==> config.mk <==
export PLATFORM = ihp-sg13g2
export DESIGN_NAME = jtbubl_rom_slot
export DESIGN_NICKNAME = d
export VERILOG_FILES = /design/src/rtl/jtbubl_rom_pkg.sv /design/src/rtl/jtbubl_rom_line.sv /design/src/rtl/jtbubl_rom_slot.sv
export SDC_FILE = /design/constraint.sdc
export NUM_CORES = 1
export LEC_CHECK = 0
export ABC_AREA = 1
export BUFFER_PORTS_ARGS = -buffer_cell sg13g2_buf_2
export CAP_MARGIN = 10
export CORE_MARGIN = 20
export CORE_UTILIZATION = 55
export DETAILED_ROUTE_END_ITERATION = 8
export PLACE_DENSITY = 0.77
export SYNTH_ARGS = -nofsm -noshare
export SYNTH_HDL_FRONTEND = slang
export SYNTH_HIERARCHICAL = 1
export SYNTH_SLANG_ARGS = --single-unit
==> constraint.sdc <==
create_clock -name clk -period 1.83 [get_ports clk]
set_input_delay 0.2745 -clock clk [delete_from_list [all_inputs] [get_ports clk]]
set_output_delay 0.2745 -clock clk [all_outputs]
set_load 0.02 [all_outputs]
==> src/rtl/jtbubl_rom_pkg.sv <==
// Shared definitions for the jtbubl ROM read slots: FSM encoding,
// per-region SDRAM offsets and the line-to-SDRAM address mapping.
package jtbubl_rom_pkg;

  typedef enum logic [1:0] {
    IDLE = 2'd0,
    REQ  = 2'd1,
    WAIT = 2'd2
  } state_t;

  localparam logic [21:0] MAIN_OFFSET = 22'h0;
  localparam logic [21:0] SND_OFFSET  = 22'h1_0000;
  localparam logic [21:0] GFX1_OFFSET = 22'h1_4000;
  localparam logic [21:0] GFX2_OFFSET = 22'h5_4000;

  // One line is 32 bits, i.e. two 16-bit SDRAM words; wraps modulo 2^22.
  function automatic logic [21:0] line_to_sdram(input logic [21:0] offset,
                                                input logic [21:0] line);
    return offset + {line[20:0], 1'b0};
  endfunction

endpackage

==> src/rtl/jtbubl_rom_line.sv <==
// One cache entry of a ROM slot: tag, valid bit, 32-bit line data,
// tag match and the DW-bit lane multiplexer.
module jtbubl_rom_line #(
  parameter int DW = 8,
  parameter int LW = 15,
  parameter int SW = 2
) (
  input  logic          clk,
  input  logic          rst_n,
  input  logic          i_clr,
  input  logic          i_wr_en,
  input  logic [LW-1:0] i_wr_tag,
  input  logic [31:0]   i_wr_data,
  input  logic [LW-1:0] i_line,
  input  logic [SW-1:0] i_sel,
  output logic          o_match,
  output logic [DW-1:0] o_lane
);

  logic          r_valid;
  logic [LW-1:0] r_tag;
  logic [31:0]   r_data;
  logic [31:0]   w_shift;

  always_ff @(posedge clk) begin
    if (!rst_n) begin
      r_valid <= 1'b0;
      r_tag   <= '0;
      r_data  <= '0;
    end else if (i_clr) begin
      r_valid <= 1'b0;
    end else if (i_wr_en) begin
      r_valid <= 1'b1;
      r_tag   <= i_wr_tag;
      r_data  <= i_wr_data;
    end
  end

  assign o_match = r_valid && (r_tag == i_line);

  // Lowest select value lives in the least significant lane.
  assign w_shift = r_data >> (DW * int'(i_sel));
  assign o_lane  = w_shift[DW-1:0];

endmodule

==> src/rtl/jtbubl_rom_slot.sv <==
// SDRAM read slot with a 2-entry LRU line cache; converts client
// addr/cs into 32-bit line fetches over the req/ack/data_rdy bus.
module jtbubl_rom_slot
  import jtbubl_rom_pkg::*;
#(
  parameter int          AW     = 17,
  parameter int          DW     = 8,
  parameter logic [21:0] OFFSET = 22'h0
) (
  input  logic          clk,
  input  logic          rst_n,
  input  logic          flush,
  input  logic          cs,
  input  logic [AW-1:0] addr,
  output logic          ok,
  output logic [DW-1:0] dout,
  output logic          req,
  output logic [21:0]   sdram_addr,
  input  logic          ack,
  input  logic          data_rdy,
  input  logic [31:0]   data_read
);

  localparam int SW = (DW == 8) ? 2 : 1;
  localparam int LW = AW - SW;

  if (DW != 8 && DW != 16) begin : g_bad_dw
    $error("jtbubl_rom_slot: DW must be 8 or 16");
  end

  state_t        r_state;
  logic          r_lru;
  logic          r_drop;
  logic [LW-1:0] r_pend_tag;

  logic [LW-1:0] w_line;
  logic [SW-1:0] w_sel;
  logic [1:0]    w_match;
  logic [DW-1:0] w_lane [2];
  logic          w_any_match;
  logic          w_hit;
  logic          w_fill;
  logic          w_byp;
  logic [31:0]   w_byp_shift;
  logic [DW-1:0] w_byp_lane;
  logic [DW-1:0] w_hit_lane;

  assign w_line = addr[AW-1:SW];
  assign w_sel  = addr[SW-1:0];

  // A fetch that saw a flush at any point is dropped: its data predates the download.
  assign w_fill = (r_state == WAIT) && data_rdy && !flush && !r_drop;

  for (genvar gi = 0; gi < 2; gi++) begin : g_line
    jtbubl_rom_line #(
      .DW(DW),
      .LW(LW),
      .SW(SW)
    ) u_line (
      .clk      (clk),
      .rst_n    (rst_n),
      .i_clr    (flush),
      .i_wr_en  (w_fill && (r_lru == 1'(gi))),
      .i_wr_tag (r_pend_tag),
      .i_wr_data(data_read),
      .i_line   (w_line),
      .i_sel    (w_sel),
      .o_match  (w_match[gi]),
      .o_lane   (w_lane[gi])
    );
  end

  assign w_any_match = |w_match;
  assign w_hit       = cs && !flush && w_any_match;
  assign w_hit_lane  = w_match[0] ? w_lane[0] : w_lane[1];
  assign w_byp       = w_fill && cs && (w_line == r_pend_tag);
  assign w_byp_shift = data_read >> (DW * int'(w_sel));
  assign w_byp_lane  = w_byp_shift[DW-1:0];

  always_ff @(posedge clk) begin
    if (!rst_n) begin
      r_state    <= IDLE;
      r_lru      <= 1'b0;
      r_drop     <= 1'b0;
      r_pend_tag <= '0;
      ok         <= 1'b0;
      dout       <= '0;
      req        <= 1'b0;
      sdram_addr <= '0;
    end else begin
      if (w_byp) begin
        ok   <= 1'b1;
        dout <= w_byp_lane;
      end else if (w_hit) begin
        ok   <= 1'b1;
        dout <= w_hit_lane;
      end else begin
        ok <= 1'b0;
      end

      // A fill outranks a same-edge hit: LRU must point away from the new line.
      if (w_fill)
        r_lru <= ~r_lru;
      else if (w_hit)
        r_lru <= w_match[0];

      if (flush && r_state != IDLE)
        r_drop <= 1'b1;

      case (r_state)
        IDLE: begin
          if (cs && !flush && !w_any_match) begin
            r_pend_tag <= w_line;
            sdram_addr <= line_to_sdram(OFFSET, 22'(w_line));
            req        <= 1'b1;
            r_drop     <= 1'b0;
            r_state    <= REQ;
          end
        end
        REQ: begin
          if (ack) begin
            req     <= 1'b0;
            r_state <= WAIT;
          end
        end
        WAIT: begin
          if (data_rdy)
            r_state <= IDLE;
        end
        default: r_state <= IDLE;
      endcase
    end
  end

endmodule

==> ihp-sg13g2_excerpts/config.mk <==
# From ihp-sg13g2/config.mk (excerpt)
# The design's config.mk overrides what is set with ?=.
export DONT_USE_CELLS += \
sg13g2_lgcp_1 \
sg13g2_sighold \
sg13g2_slgcp_1 \
sg13g2_dfrbp_2
export MIN_ROUTING_LAYER    ?= Metal2
export MAX_ROUTING_LAYER    ?= Metal5
==> ihp-sg13g2_excerpts/tech.lef <==
# From ihp-sg13g2/lef/sg13g2_tech.lef (excerpt)
LAYER Metal2
  TYPE ROUTING ;
  DIRECTION VERTICAL ;
  PITCH 0.48 ;
  WIDTH 0.20 ;
END Metal2
LAYER Metal3
  TYPE ROUTING ;
  DIRECTION HORIZONTAL ;
  PITCH 0.42 ;
  WIDTH 0.20 ;
END Metal3
LAYER Metal4
  TYPE ROUTING ;
  DIRECTION VERTICAL ;
  PITCH 0.48 ;
  WIDTH 0.20 ;
END Metal4
LAYER Metal5
  TYPE ROUTING ;
  DIRECTION HORIZONTAL ;
  PITCH 0.42 ;
  WIDTH 0.20 ;
END Metal5
# From ihp-sg13g2/lef/sg13g2_stdcell.lef (excerpt)
SITE CoreSite
  CLASS CORE ;
  SIZE 0.48 BY 3.78 ;
END CoreSite
==> ihp-sg13g2_excerpts/setRC.tcl <==
# From ihp-sg13g2/setRC.tcl (excerpt)
# Resistance in kohm and capacitance in pF, per um of wire. Final timing uses extracted values instead.
set_layer_rc -layer Metal2 -resistance 2.53519E-03 -capacitance 1.69121E-04
set_layer_rc -layer Metal3 -resistance 1.54329E-03 -capacitance 1.82832E-04
set_layer_rc -layer Metal4 -resistance 6.31424E-04 -capacitance 1.66454E-04
set_layer_rc -layer Metal5 -resistance 6.84051E-04 -capacitance 8.57431E-05
set_wire_rc -signal -resistance 2.07259E-03 -capacitance 1.73072E-04
set_wire_rc -clock -resistance 2.48603E-03 -capacitance 1.44812E-04
==> ihp-sg13g2_excerpts/cells.lib <==
/* An excerpt, not the whole library; the values are those that the flow read. Cells: for some kinds
   of gate, the type with the most total area after synthesis (run 1). It also covers part of the
   worst setup path after synthesis (run 1). Delay tables are given for some arcs of that path.
   Further tables are examples, with their first few index points only. Everything else is left out.
   */
/* ihp-sg13g2/lib/sg13g2_stdcell_typ_1p20V_25C.lib */
library (sg13g2_stdcell_typ_1p20V_25C) {
  delay_model : table_lookup;
  capacitive_load_unit (1,pf);
  leakage_power_unit : "1pW";
  time_unit : "1ns";
  voltage_unit : "1V";
  nom_temperature : 25;
  nom_voltage : 1.2;
  operating_conditions (sg13g2_stdcell_typ_1p20V_25C) {
    process : 1;
    temperature : 25;
    voltage : 1.2;
  }
  lu_table_template (TIMING_DELAY_7x7ds1) {
    variable_1 : input_net_transition;
    variable_2 : total_output_net_capacitance;
  }
  power_lut_template (passive_POWER_7x1ds1) {
    variable_1 : input_transition_time;
  }
  cell (sg13g2_a21oi_1) {
    area : 9.072;
    cell_leakage_power : 114.477;
    pin (Y) {
      direction : "output";
      function : "!((A1*A2)+B1)";
    }
    pin (A1) {
      direction : "input";
      capacitance : 0.00301392;
      rise_capacitance : 0.00298592;
      fall_capacitance : 0.00304192;
    }
    pin (A2) {
      direction : "input";
      capacitance : 0.00304949;
      rise_capacitance : 0.00309582;
      fall_capacitance : 0.00300316;
    }
    pin (B1) {
      direction : "input";
      capacitance : 0.00287829;
      rise_capacitance : 0.0029488;
      fall_capacitance : 0.00280779;
    }
  }
  cell (sg13g2_dfrbpq_1) {
    area : 48.9888;
    cell_leakage_power : 510.516;
    pin (Q) {
      direction : "output";
      function : "IQ";
    }
    pin (CLK) {
      direction : "input";
      capacitance : 0.00276968;
      rise_capacitance : 0.00296935;
      fall_capacitance : 0.00253673;
      internal_power () {
        rise_power (passive_POWER_7x1ds1) {
          index_1 ("0.0186, 0.0966");
          values ( \
            "0.0110468, 0.0106605" \
          );
        }
      }
    }
    pin (D) {
      direction : "input";
      capacitance : 0.00141962;
      rise_capacitance : 0.00140953;
      fall_capacitance : 0.00142972;
    }
    pin (RESET_B) {
      direction : "input";
      capacitance : 0.00508666;
      rise_capacitance : 0.00509659;
      fall_capacitance : 0.00507838;
    }
    ff (IQ,IQN) {
      clear : "RESET_B'";
      clocked_on : "CLK";
      next_state : "D";
    }
  }
  cell (sg13g2_inv_1) {
    area : 5.4432;
    pin (Y) {
      direction : "output";
      function : "!(A)";
      timing () {
        related_pin : "A";
        timing_sense : negative_unate;
        timing_type : combinational;
        cell_rise (TIMING_DELAY_7x7ds1) {
          index_1 ("0.0186, 0.0966, 0.174, 0.3294, 0.6408, 1.263, 2.5074");
          index_2 ("0.001, 0.0234, 0.039, 0.0648, 0.108, 0.18, 0.3");
          values ( \
            "0.0205647, 0.0848969, 0.128137, 0.199515, 0.318905, 0.518173, 0.849492", \
            "0.0398334, 0.127379, 0.172342, 0.243951, 0.363448, 0.563548, 0.894211", \
            "0.0494593, 0.16103, 0.211237, 0.285953, 0.405855, 0.604919, 0.93662", \
            "0.06145, 0.213087, 0.276414, 0.363301, 0.491278, 0.693125, 1.02497", \
            "0.0755205, 0.288689, 0.374069, 0.487653, 0.64212, 0.86334, 1.20383", \
            "0.0904964, 0.386189, 0.508826, 0.663145, 0.869187, 1.1435, 1.52963", \
            "0.103076, 0.507299, 0.680755, 0.904929, 1.19043, 1.56201, 2.05537" \
          );
        }
      }
    }
    pin (A) {
      direction : "input";
      capacitance : 0.00286745;
      rise_capacitance : 0.0029192;
      fall_capacitance : 0.00281571;
    }
  }
  cell (sg13g2_o21ai_1) {
    area : 9.072;
    cell_leakage_power : 126.64;
    pin (Y) {
      direction : "output";
      function : "!((A1+A2)*B1)";
      timing () {
        related_pin : "A2";
        timing_sense : negative_unate;
        timing_type : combinational;
        cell_fall (TIMING_DELAY_7x7ds1) {
          index_1 ("0.0186, 0.0966, 0.174, 0.3294, 0.6408, 1.263, 2.5074");
          index_2 ("0.001, 0.0234, 0.039, 0.0648, 0.108, 0.18, 0.3");
          values ( \
            "0.0393224, 0.133673, 0.19786, 0.304057, 0.481726, 0.777599, 1.27088", \
            "0.0625656, 0.168741, 0.233757, 0.340186, 0.518086, 0.81456, 1.30742", \
            "0.0752713, 0.197652, 0.26575, 0.373535, 0.551716, 0.848064, 1.34173", \
            "0.0903018, 0.244209, 0.320506, 0.435625, 0.617644, 0.914489, 1.40805", \
            "0.105905, 0.314431, 0.408094, 0.540585, 0.739224, 1.04678, 1.54334", \
            "0.119384, 0.412472, 0.536391, 0.703169, 0.938571, 1.28172, 1.80436", \
            "0.127418, 0.532428, 0.707497, 0.935265, 1.23622, 1.65535, 2.25106" \
          );
        }
      }
    }
    pin (A1) {
      direction : "input";
      capacitance : 0.00337155;
      rise_capacitance : 0.00346418;
      fall_capacitance : 0.00327892;
    }
    pin (A2) {
      direction : "input";
      capacitance : 0.0033406;
      rise_capacitance : 0.00352754;
      fall_capacitance : 0.00315366;
    }
    pin (B1) {
      direction : "input";
      capacitance : 0.00320963;
      rise_capacitance : 0.00329962;
      fall_capacitance : 0.00311964;
    }
  }
}
# Word-level counts from Yosys, hierarchy flattened
# Cells that the tools add are included.
# word_totals
latch_bits,0
word_cells,72
inputBits,55
ramBits,0
romBits,0
output_inout_bits,32
register_bits,125
memories,0
# op_classes
eq_ne,8
order_cmp,0
n_div,0
shifts,3
bitwise_logic,3
n_mul,0
n_mux,17
add_sub_neg,0
n_reduce_logical,28
# op_table
operator,n
32-bit by 5-bit right shift with 8-bit output,3
15-bit equality test,3
8-bit two-way mux,3
1-bit logical AND,13
1-bit two-way mux,9
2-bit nonzero test,4
2-bit two-way mux,3
2-bit != test (second input constant),3
2-bit case mux with 3 select lines,1
2-bit AND reduction,3
3-bit AND reduction,2
2-bit OR reduction,2
1-bit logical NOT,3
1-bit NOT,3
2-bit by 1-bit equality test with 1-bit output (second input constant),1
2-bit equality test (second input constant),1
2-bit logical NOT,1
1-bit case mux with 2 select lines,1

# Longest topological paths before layout
# Gate-level depths: netlist (run 1).
# logic_depth
depth_word,7
depth_mapped,15
depth_no_buf,13

# By module
# Netlist (run 1), hierarchy kept.
# by_module_without_submodules
mod,cells_each,area_each_um2,seq_area_each_um2,n_inst
jtbubl_rom_line,319,4748.0,2351.5,2
jtbubl_rom_slot,300,3714.1,1420.7,1

# Worst setup path before layout (run 1)
# No wires, ideal clock.
# synth_timing
kind,input to register
startpoint,in addr[2]
endpoint,reg r_pend_tag[5]
slack_ns,0.421
n_path_buf,3
path_stages,14
setup_time_ns,0.124
required_ns,1.706
arrival_time_ns,1.285
path_cell_list,inv_1 > nor2_1 > nor2_1 > nand2_1 > nor2_1 > nand2_1 > nor2_1 > buf_1 > nor4_1 > nand2_1 > buf_2 > buf_1 > o21ai_1 > a21oi_1
# synth_between
elab_chain_cells,6
word_cells_on_any_way,8
cone_classes,eq/ne (2); reduce/logical (6)
# synth_rtl
element,line,rtl
from (decl),jtbubl_rom_slot.sv:14,"input logic [AW-1:0] addr,"
15-bit equality test,jtbubl_rom_line.sv:39,assign o_match = r_valid && (r_tag == i_line);
1-bit logical AND,jtbubl_rom_line.sv:39,
via w_match[0],jtbubl_rom_slot.sv:38,logic [1:0] w_match;
2-bit OR reduction,jtbubl_rom_slot.sv:73,assign w_any_match = |w_match;
1-bit logical NOT,jtbubl_rom_slot.sv:112,if (cs && !flush && !w_any_match) begin
1-bit logical AND,jtbubl_rom_slot.sv:112,
2-bit AND reduction (no source line),--,
to (signal assigned),jtbubl_rom_slot.sv:113,r_pend_tag <= w_line;
to (decl),jtbubl_rom_slot.sv:34,logic [LW-1:0] r_pend_tag;
# The timed path passes the listed nets, and every way through them passes these cells.
# A chain may end at the register's enable or synchronous reset.

# Final worst setup path (run 1)
# layout_timing
startpoint,reg g_line[0].u_line.r_tag[8]
endpoint,reg dout[6]
# layout_between
elab_chain_cells,5
word_cells_on_any_way,8
cone_classes,eq/ne (1); mux (3); reduce/logical (4)
# layout_rtl
element,line,rtl
from (decl),jtbubl_rom_line.sv:21,logic [LW-1:0] r_tag;
from (signal assigned),jtbubl_rom_line.sv:34,r_tag <= i_wr_tag;
15-bit equality test *,jtbubl_rom_line.sv:39,
1-bit logical AND *,jtbubl_rom_line.sv:39,
via w_match[0],jtbubl_rom_slot.sv:38,
8-bit two-way mux / 2-bit OR reduction (equally long branches),"jtbubl_rom_slot.sv:75, jtbubl_rom_slot.sv:73",
8-bit two-way mux / 1-bit logical AND (equally long branches),"jtbubl_rom_slot.sv:94, jtbubl_rom_slot.sv:74",
8-bit two-way mux / 2-bit nonzero test (equally long branches),--,
to (signal assigned),jtbubl_rom_slot.sv:93,dout <= w_byp_lane;
to (signal assigned),jtbubl_rom_slot.sv:96,dout <= w_hit_lane;
to (decl),jtbubl_rom_slot.sv:16,"output logic [DW-1:0] dout,"
# The timed path passes the listed nets; every way through them passes the cells marked *. The select of a mux whose other input is x is not followed.

# Use of the excerpt's cells after synthesis (run 1)
# synth_cell_usage
cell,n,area_um2
dfrbpq_1,125,6123.6
a21oi_1,172,1560.4
o21ai_1,138,1251.9
inv_1,162,881.8
types not in the excerpt (27),341,3392.3
total,938,13210.0

# Cell delays on the worst setup path before layout (run 1)
# No wires, ideal clock.
# synth_launch
kind,input to register
port_arrival_ns,0.2745
# synth_arcs
cell,pins,edge_in_out,input_transition_ns,fanout,output_load_pF,cell_delay_ns
inv_1,A -> Y,fall -> rise,0.0000,2,0.0059,0.0289
nor2_1,B -> Y,rise -> fall,0.0284,1,0.0031,0.0297
nor2_1,A -> Y,fall -> rise,0.0268,1,0.0031,0.0568
nand2_1,B -> Y,rise -> fall,0.0449,1,0.0031,0.0524
nor2_1,A -> Y,fall -> rise,0.0348,1,0.0029,0.0583
nand2_1,A -> Y,rise -> fall,0.0458,1,0.0028,0.0464
nor2_1,B -> Y,fall -> rise,0.0341,1,0.0023,0.0478
buf_1,A -> X,rise -> rise,0.0409,10,0.0308,0.1456
nor4_1,B -> Y,rise -> fall,0.1334,1,0.0028,0.0784
nand2_1,A -> Y,fall -> rise,0.0487,2,0.0056,0.0456
buf_2,A -> X,rise -> rise,0.0396,10,0.0328,0.1150
buf_1,A -> X,rise -> rise,0.0772,10,0.0331,0.1680
o21ai_1,A2 -> Y,rise -> fall,0.1430,1,0.0028,0.0795
a21oi_1,B1 -> Y,fall -> rise,0.0509,1,0.0014,0.0580
# synth_capture
arrival_time_ns,1.2848
required_ns,1.7058
slack_ns,0.4209

==> results of run 1 <==
==> final timing paths <==
path / to / cells past startpoint
min: g_line[0].u_line/r_data[29] / 3
max reg2reg: dout[6] / 13
min reg2reg: dout[7] / 2
max: dout[6] / 13
==> power by group <==
group	total, uW	switching [uW]	internal, uW
logic	403	272	130
registers	3770	24.1	3740
clock network	3650	1050	2590
total	7820	1350	6470
==> critical path, delay by kind of cell, from the launching register on <==
family | cells | cell delay (ns)
AND/OR/NAND/NOR | 8 | 0.64
buffers and inverters | 2 | 0.35
flip-flops | 1 | 0.20
XOR/XNOR | 1 | 0.10
AO/OA/AOI/OAI | 2 | 0.10
==> placed cells by master, fill, tap and decap left out, drive strengths merged <==
| master | count |
|---|---|
| buf | 222 |
| a21oi | 173 |
| inv | 173 |
| o21ai | 138 |
| dfrbpq | 125 |
| tiehi | 125 |
| nand2 | 106 |
| nor2 | 71 |
| nand2b | 18 |
| a22oi | 16 |
| nand3 | 13 |
| nor2b | 13 |
| xnor2 | 10 |
| nand4 | 8 |
| tielo | 7 |
| nor3 | 4 |
| xor2 | 3 |
| nor4 | 1 |
| nand3b | 1 |
| a221oi | 1 |
==> through the flow <==
step / worst slack, ns / instance area [um2] / std cells
floorplan: 0.4209 / 14140 / 1066
global route: 0.08001 / 16060 / 1228
detailed placement: 0.1401 / 14540 / 1176
global placement: 0.1630 / 14540 / 1176
finish: 0.3210 / 16060 / 1228
CTS: 0.2896 / 16060 / 1228
==> cell type report <==
class | count | area (um2)
tie cells | 132 | 958.0
inverters | 170 | 947.1
clock inverters | 3 | 16.33
fillers | 1178 | 7308
repair buffers | 173 | 1430
flip-flops and latches | 125 | 6124
clock buffers | 49 | 1504
multi-input cells | 576 | 5082
==> routing by layer <==
metal   global-route usage (%)  vias up
Metal5                       0        -
Metal4                       0        0
Metal3                   16.34      136
Metal2                   22.82     2927
Metal1                       -     3558
==> logic make-up after synthesis <==
| logic type | share of synthesized area [%] |
|---|---|
| AOI/OAI and AO/OA | 22.82 |
| xor gates and xnor gates | 1.428 |
| buffers and inverters | 14.96 |
| DFF | 46.36 |
| other | 0.2198 |
| and+or+nand+nor | 14.22 |
==> flip-flops by register name, indices dropped and copies added (netlist names) <==
register	cells
r_lru	1
ok	1
r_state	2
r_drop	1
req	1
dout	8
g_line.u_line/r_data	64
g_line.u_line/r_valid	2
r_pend_tag	15
g_line.u_line/r_tag	30
==> flow_summary.ini, run 1 <==
[detailed_routing]
wl_metal2_um = 13360
ant_nets = 0
top_layer = Metal4
wirelength_um = 27080
vias = 6621
wl_metal4_um = 838
wl_per_cell_um = 22.05
wl_metal3_um = 12870
drtPass1Iterations = 5
drc = 0
viasPerCell = 5.392
drt_iter0_drc = 315

[synth]
ys_top_cells_by_count = a21oi_1, inv_1, o21ai_1, dfrbpq_1, nand2_1
yosys_register_bits = 125
synth_most_common_cell = a21oi_1
ys_types = 31
synth_top_cell_by_area = dfrbpq_1
synth_top_area_share_pct = 46.36
yosys_warnings = 5
ys.flop_type = dfrbpq_1
synth-seq-area-share_pct = 46.36
avgSynthCellArea_um2 = 14.08
postSynthCellCount = 938
synth_area_um2 = 13210
synthTopCellsByArea = dfrbpq_1, a21oi_1, o21ai_1

[clock_network]
root_buffer = buf_8
h-tree-depth = 5
cts.sink_count = 125
cts_setup_buffers = 0
clk_path_buf_depth = 3
cts_tree = built
path_clk_slew_ns = 0.02
cts_resized = 0
clock_latency_ns = 0.37
cts_hold_buffers = 0
cts_buffers = 49

[critical_path]
path_cells = xnor2_1, nand2_1, nor2_1, nand2_1, nor2_1, buf_1, buf_1, nand2b_1, o21ai_1, nand2b_1, nand2_1, nand2_1, a21oi_1
ff2ff_setup_slack_ns = 0.32
max_stage_delay_ns = 0.20
cp.arrival_ns = 1.76
cp_common_cell = nand2_1
crit_fanout = 8
cp_data_required_time_ns = 2.08
r2r_start = g_line[0].u_line/r_tag[8]
cp_slowest_cell = dfrbpq_1
critPathLaunch = g_line[0].u_line/r_tag[8]
end_kind = register
start_kind = register
worstSetupPathType = register to register

[timing]
slew_violations = 0
rsz0062_at_grt = false
period_share_pct = 82.46
clock_skew_ns = 0.005261
fin_setup_tns_ns = 0
timing.hold.ws_ns = 0.08557
worstMarginPinSlew_ns = 0.3023
drv_fanout = 1
max_slew_margin_pct = 87.95
finalCriticalPeriod_ns = 1.509
max_freq_ghz = 0.6627
final-hold-violation-count = 0
finalSetupViolations = 0

[global_route]
grt_pass1_wl_um = 42650
grt_start_max_net_pins = 17
grt_util_all_layers_pct = 9.619
antenna_found_initial = 0
grt_pass1_vias = 6755
globalRoute.totalOverflow = 0

[hold_path]
hp-class = input pin to register
hp-start = data_read[29]

[placed_design]
port_buffers = 79
routabilityCongestion = 0.5188
hpwl_um = 21140

[finish]
final_util_pct = 68.73
antenna_cells = 0
syn_to_final_growth_pct = 21.58
drive_gt1_share_pct = 12.70
nets = 1282

[power_and_ir_drop]
ir_drop_mv = 11.75
p_per_area_nw_per_um2 = 486.7
power.total_uw = 7818
power_leakage_uw = 0.5446

[die]
start_util_pct = 56.53
io_pins = 87
dieArea_um2 = 38020
tap_cells = 0
core_area_um2 = 23370
die_w_um = 195.0
die_h_um = 195.0
rows = 40

[run_status]
outcome = finished with violations
violations = fanout limit

[run]
maxCapViolCount = 0
No activity file was read; power rests on OpenSTA's default activity.
==> run 2, diff against run 1 <==
--- a/config.mk
+++ b/config.mk
@@ -5,13 +5,13 @@
 export SDC_FILE = /design/constraint.sdc
 export NUM_CORES = 1
 export LEC_CHECK = 0
-export ABC_AREA = 1
+export ABC_AREA = 0
 export BUFFER_PORTS_ARGS = -buffer_cell sg13g2_buf_2
 export CAP_MARGIN = 10
 export CORE_MARGIN = 20
 export CORE_UTILIZATION = 55
 export DETAILED_ROUTE_END_ITERATION = 8
-export PLACE_DENSITY = 0.77
+export PLACE_DENSITY = 0.78
 export SYNTH_ARGS = -nofsm -noshare
 export SYNTH_HDL_FRONTEND = slang
 export SYNTH_HIERARCHICAL = 1
==> constraint.sdc (replaced) <==
create_clock -name clk -period 1.42 [get_ports clk]
set_input_delay 0.213 -clock clk [delete_from_list [all_inputs] [get_ports clk]]
set_output_delay 0.213 -clock clk [all_outputs]
set_load 0.02 [all_outputs]
==> run 2 against run 1 <==
  * The flow finishes with violations (fanout limit, setup timing)
  * Combinational power rose by 24%
  * Die area decreased by 5.6%
  * Global-route usage grew 0.30 points
  * Non-clock buffer count rose by 34
  * Sequential power up 28%
  * Clock power is 28% higher
  * Wire length decreased by 2.5%
  * Highest routed layer unchanged
==> flow_summary.ini, run 2 <==
[finish]
drive_gt1_share_pct = 21.81
syn_to_final_growth_pct = 33.15
max_flop_register = g_line.u_line/r_data
n_fill_cell = 873
layout_common_cells = tiehi, dfrbpq_1, buf_2
finalNonFillerCells = 1004
reg_top3 = g_line.u_line/r_data (64), g_line.u_line/r_tag (30), r_pend_tag (15)
largest_reg_flops = 64
final_common_cell = tiehi
antenna_cells = 0
nets = 1058

[detailed_routing]
viasPerCell = 5.600
drt_iter0_drc = 388
drtPass1Iterations = 4
ant_nets = 0
wirelength_um = 26410
vias = 5622
wl_per_cell_um = 26.30
drc = 0

[timing]
worstMarginPinSlew_ns = 0.2252
drv_fanout = 1
max_slew_margin_pct = 91.02
finalCriticalPeriod_ns = 1.552
rsz0062_at_grt = true
clock_skew_ns = 0.005606
slew_violations = 0
max_freq_ghz = 0.6444
timing.hold.ws_ns = 0.04200
finalSetupViolations = 23
final-hold-violation-count = 0
period_share_pct = 109.3
fin_ws_ns = -0.1319

[run_status]
violations = fanout limit, setup timing
outcome = finished with violations

[global_route]
globalRoute.totalOverflow = 0
grt_pass1_wl_um = 40740
grt_start_max_net_pins = 17
antenna_found_initial = 0
grt_pass1_vias = 5917
grt_util_all_layers_pct = 9.924

[clock_network]
cts_buffers = 49
clk_path_buf_depth = 3
cts.sink_count = 125
root_buffer = buf_8
h-tree-depth = 5
cts_hold_buffers = 0
cts_tree = built
path_clk_slew_ns = 0.02
clock_latency_ns = 0.37

[die]
io_pins = 87
tap_cells = 0
dieArea_um2 = 35880
start_util_pct = 57.44
rows = 38
die_w_um = 189.4
die_h_um = 189.4
core_area_um2 = 21370

[placed_design]
port_buffers = 79
hpwl_um = 19600
place_ws_ns = -0.2291
routabilityCongestion = 0.5276
place_inst = 948

[synth]
ys_top_cells_by_count = dfrbpq_1, a21oi_1, nand2b_1, nand2_1, xnor2_1
yosys_warnings = 5
synth_top_cell_by_area = dfrbpq_1
yosys_register_bits = 125
ys_types = 31
synth_top_area_share_pct = 49.87
postSynthCellCount = 668
synth_area_um2 = 12280
ys.flop_type = dfrbpq_1
synth_most_common_cell = dfrbpq_1
synth-seq-area-share_pct = 49.87
avgSynthCellArea_um2 = 18.38
synthTopCellsByArea = dfrbpq_1, mux4_1, a21oi_1

[power_and_ir_drop]
power.total_uw = 9999
p_per_area_nw_per_um2 = 611.6
power_leakage_uw = 0.4390
ir_drop_mv = 6.633

[run]
maxCapViolCount = 0

[critical_path]
cp.arrival_ns = 1.80
ff2ff_setup_slack_ns = -0.13
crit_fanout = 8
end_kind = register
worstSetupPathType = register to register
cp_data_required_time_ns = 1.67
start_kind = register

[hold_path]
hp-class = input pin to register
## run 2: stage by stage
stage	util, %	cell area (um2)	setup TNS [ns]
final	76.49	16350	-1.188
after detailed placement	68.16	14570	-4.132
after floorplan	-	13240	0
after CTS	75.74	16190	-0.9023
after global routing	76.49	16350	-2.666
after global placement	68.16	14570	-2.983
## run 2: cell type report
class / count / area (um2) / area share (%)
clock buffer: 49 / 1504 / 9.201
clock inverter: 3 / 16.33 / 0.09989
inverter: 7 / 39.92 / 0.2442
multi-input combinational: 481 / 5587 / 34.17
sequential: 125 / 6144 / 37.58
tie: 132 / 958.0 / 5.860
timing repair buffer: 207 / 2099 / 12.84
## run 2: where the power goes
part | switching [uW] | internal, uW | total (uW)
logic | 266 | 235 | 501
clock network | 1320 | 3340 | 4660
registers | 23.5 | 4810 | 4840
total | 1610 | 8390 | 10000
## run 2: per-layer routing
layer	global-route usage [%]	wire length [um]
Metal2	25.72	14350
Metal4	0.03718	920
Metal3	15.15	11140
Metal5	0	0
## run 2: logic make-up (layout without fill, tap and decap cells)
group	count (synthesis)	after routing	share of synthesized area, %
mux	55	55	12.03
simple gates	277	277	19.20
compound gates	104	104	7.758
buf+inv	58	266	5.586
xor+xnor	45	45	5.320
other cells	4	132	0.2364
flops	125	125	49.87
## run 2: worst max-delay path, stage by stage, from the launching register on
cell and delay, ns:
dfrbpq_2 0.19, xnor2_1 0.12, nand4_1 0.23, nor4_2 0.20
buf_2 0.14, buf_8 0.09, mux2_1 0.17, nor3_2 0.11
nor3_2 0.06, mux2_1 0.13
## run 2: timing repair
| item | 4_1_cts | 5_1_grt |
|---|---|---|
| gates resized for setup | 14 | 36 |
| hold endpoints to repair | 0 | 0 |
| endpoints found under the setup margin | 44 | 83 |
| setup buffers | 3 | 2 |
| pin swaps | 5 | 22 |
## run 2: final timing paths
check,end,start,cells past startpoint
max,dout[6],g_line[0].u_line/r_tag[11],9
min,g_line[0].u_line/r_data[4],data_read[4],3
max reg2reg,dout[6],g_line[0].u_line/r_tag[11],9
min reg2reg,g_line[1].u_line/r_data[3],g_line[1].u_line/r_data[3],2
==> run 3, diff against run 2 <==
--- a/config.mk
+++ b/config.mk
@@ -12,6 +12,7 @@
 export CORE_UTILIZATION = 55
 export DETAILED_ROUTE_END_ITERATION = 8
 export PLACE_DENSITY = 0.78
+export REMOVE_ABC_BUFFERS = 1
 export SYNTH_ARGS = -nofsm -noshare
 export SYNTH_HDL_FRONTEND = slang
 export SYNTH_HIERARCHICAL = 1
==> run 3 against run 2 <==
  * The flow still finishes with violations (fanout limit, setup timing)
  * Sequential power about the same
  * Critical path depth is 1 higher
  * Clock-buffer cell count stayed put
  * Sequential share of layout area fell by 0.55 points
  * Critical endpoint is now dout[1]
  * Largest power group unchanged
==> flow_summary.ini, run 3 (synthesis results as in run 2) <==
[finish]
largest_reg_flops = 64
max_flop_register = g_line.u_line/r_data
finish.instance_area_um2 = 16580
antenna_cells = 0
syn_to_final_growth_pct = 35.01
final_common_cell = tiehi
reg_top3 = g_line.u_line/r_data (64), g_line.u_line/r_tag (30), r_pend_tag (15)
layout_common_cells = tiehi, dfrbpq_1, buf_2
nets = 1074
finalNonFillerCells = 1020
drive_gt1_share_pct = 22.75

[power_and_ir_drop]
power.total_uw = 10040
switching_power_uw = 1647
ir_drop_mv = 8.026
p_per_area_nw_per_um2 = 605.6
switching_share_pct = 16.41
comb_power_share_pct = 5.1
internal_power_uw = 8391
power_leakage_uw = 0.4358
power.share.clock_pct = 46.7
seq_power_share_pct = 48.1

[die]
start_util_pct = 57.44
die_h_um = 189.4
dieArea_um2 = 35880
tap_cells = 0
die_w_um = 189.4
io_pins = 87
rows = 38
core_area_um2 = 21370

[placed_design]
placed_cell_area_um2 = 14500
place_inst = 956
port_buffers = 79
place_ws_ns = -0.2934
hpwl_um = 19400
routabilityCongestion = 0.5201

[critical_path]
crit_fanout = 8
cp.arrival_ns = 1.76
path_cells = xnor2_1, nand4_1, nor4_2, buf_2, buf_8, buf_16, mux2_1, nor3_2, nor3_2, mux2_1
end_kind = register
max_stage_delay_ns = 0.19
worstSetupPathType = register to register
cp_slowest_cell = dfrbpq_2
cp_data_required_time_ns = 1.67
start_kind = register

[timing]
finalCriticalPeriod_ns = 1.516
timing.hold.ws_ns = 0.02869
slew_violations = 0
period_share_pct = 106.7
worstMarginPinSlew_ns = 0.2933
max_freq_ghz = 0.6597
clock_skew_ns = 0.007168
finalSetupViolations = 23
max_slew_margin_pct = 88.30
fin_ws_ns = -0.09580
rsz0062_at_grt = true
drv_fanout = 1
final-hold-violation-count = 0

[clock_network]
cts_hold_buffers = 0
root_buffer = buf_8
cts_tree = built
path_clk_slew_ns = 0.02
cts.sink_count = 125
h-tree-depth = 5
cts_buffers = 49
clk_path_buf_depth = 3
clock_latency_ns = 0.37

[global_route]
grt_pass1_vias = 5938
grt_pass1_wl_um = 40910
antenna_found_initial = 0
grt_start_max_net_pins = 17
grt_util_all_layers_pct = 9.921
globalRoute.totalOverflow = 0

[detailed_routing]
drc = 0
viasPerCell = 5.757
wl_per_cell_um = 26.61
vias = 5872
drtPass1Iterations = 4
ant_nets = 0
wirelength_um = 27140
drt_iter0_drc = 436

[hold_path]
hp-class = input pin to register

[run_status]
violations = fanout limit, setup timing
outcome = finished with violations

[run]
maxCapViolCount = 0
## run 3: per-layer routing
metal,wire (um),part of all wire [%],global-route usage (%)
Metal4,1145,4.2,0.4214
Metal5,0,0,0
Metal2,14900,55,26.04
Metal3,11090,41,14.60
## run 3: per-stage QoR
step | TNS, ns | utilization [%]
floorplan | -59.75 | -
global placement | -3.927 | 67.79
detailed placement | -6.586 | 67.86
CTS | -0.7932 | 76.59
global route | -3.120 | 77.56
finish | -1.320 | 77.56
## run 3: timing repair
item,CTS,global route
cloned,0,0
setup buffers,6,7
gates resized for setup,47,30
endpoints found under the setup margin,30,92
pin swaps,18,15
## run 3: worst max-delay path, delay by kind of cell (launching register included)
kind	cells	cell delay, ns
buffers and inverters	3	0.27
muxes	2	0.31
and+or+nand+nor	4	0.50
DFF	1	0.19
xor gates and xnor gates	1	0.12
## run 3: power groups by stage
stage / sequential [uW] / clock, uW / combinational [uW]
4_1_cts: 4830 / 4700 / 490
2_1_floorplan: 4880 / 0 / 230
3_5_place_dp: 4870 / 0 / 478
5_1_grt: 4830 / 4890 / 552
6_report: 4830 / 4690 / 515
3_3_place_gp: 4860 / 0 / 466
## run 3: cell type report
cell class | instances | area (um2)
inverters | 7 | 45.36
fillers | 811 | 4797
tie cells | 132 | 958.0
clock buffers | 49 | 1504
clock inverters | 3 | 16.33
repair buffers | 223 | 2270
flip-flops and latches | 125 | 6138
multi-input cells | 481 | 5645
## run 3: worst paths after layout
| check | from | to | slack (ns) | cells past startpoint |
|---|---|---|---|---|
| max | g_line[0].u_line/r_tag[1] | dout[1] | -0.1 | 10 |
| min | data_read[9] | g_line[0].u_line/r_data[9] | 0.03 | 3 |
| max reg2reg | g_line[0].u_line/r_tag[1] | dout[1] | -0.1 | 10 |
| min reg2reg | g_line[1].u_line/r_data[19] | g_line[1].u_line/r_data[19] | 0.30 | 2 |
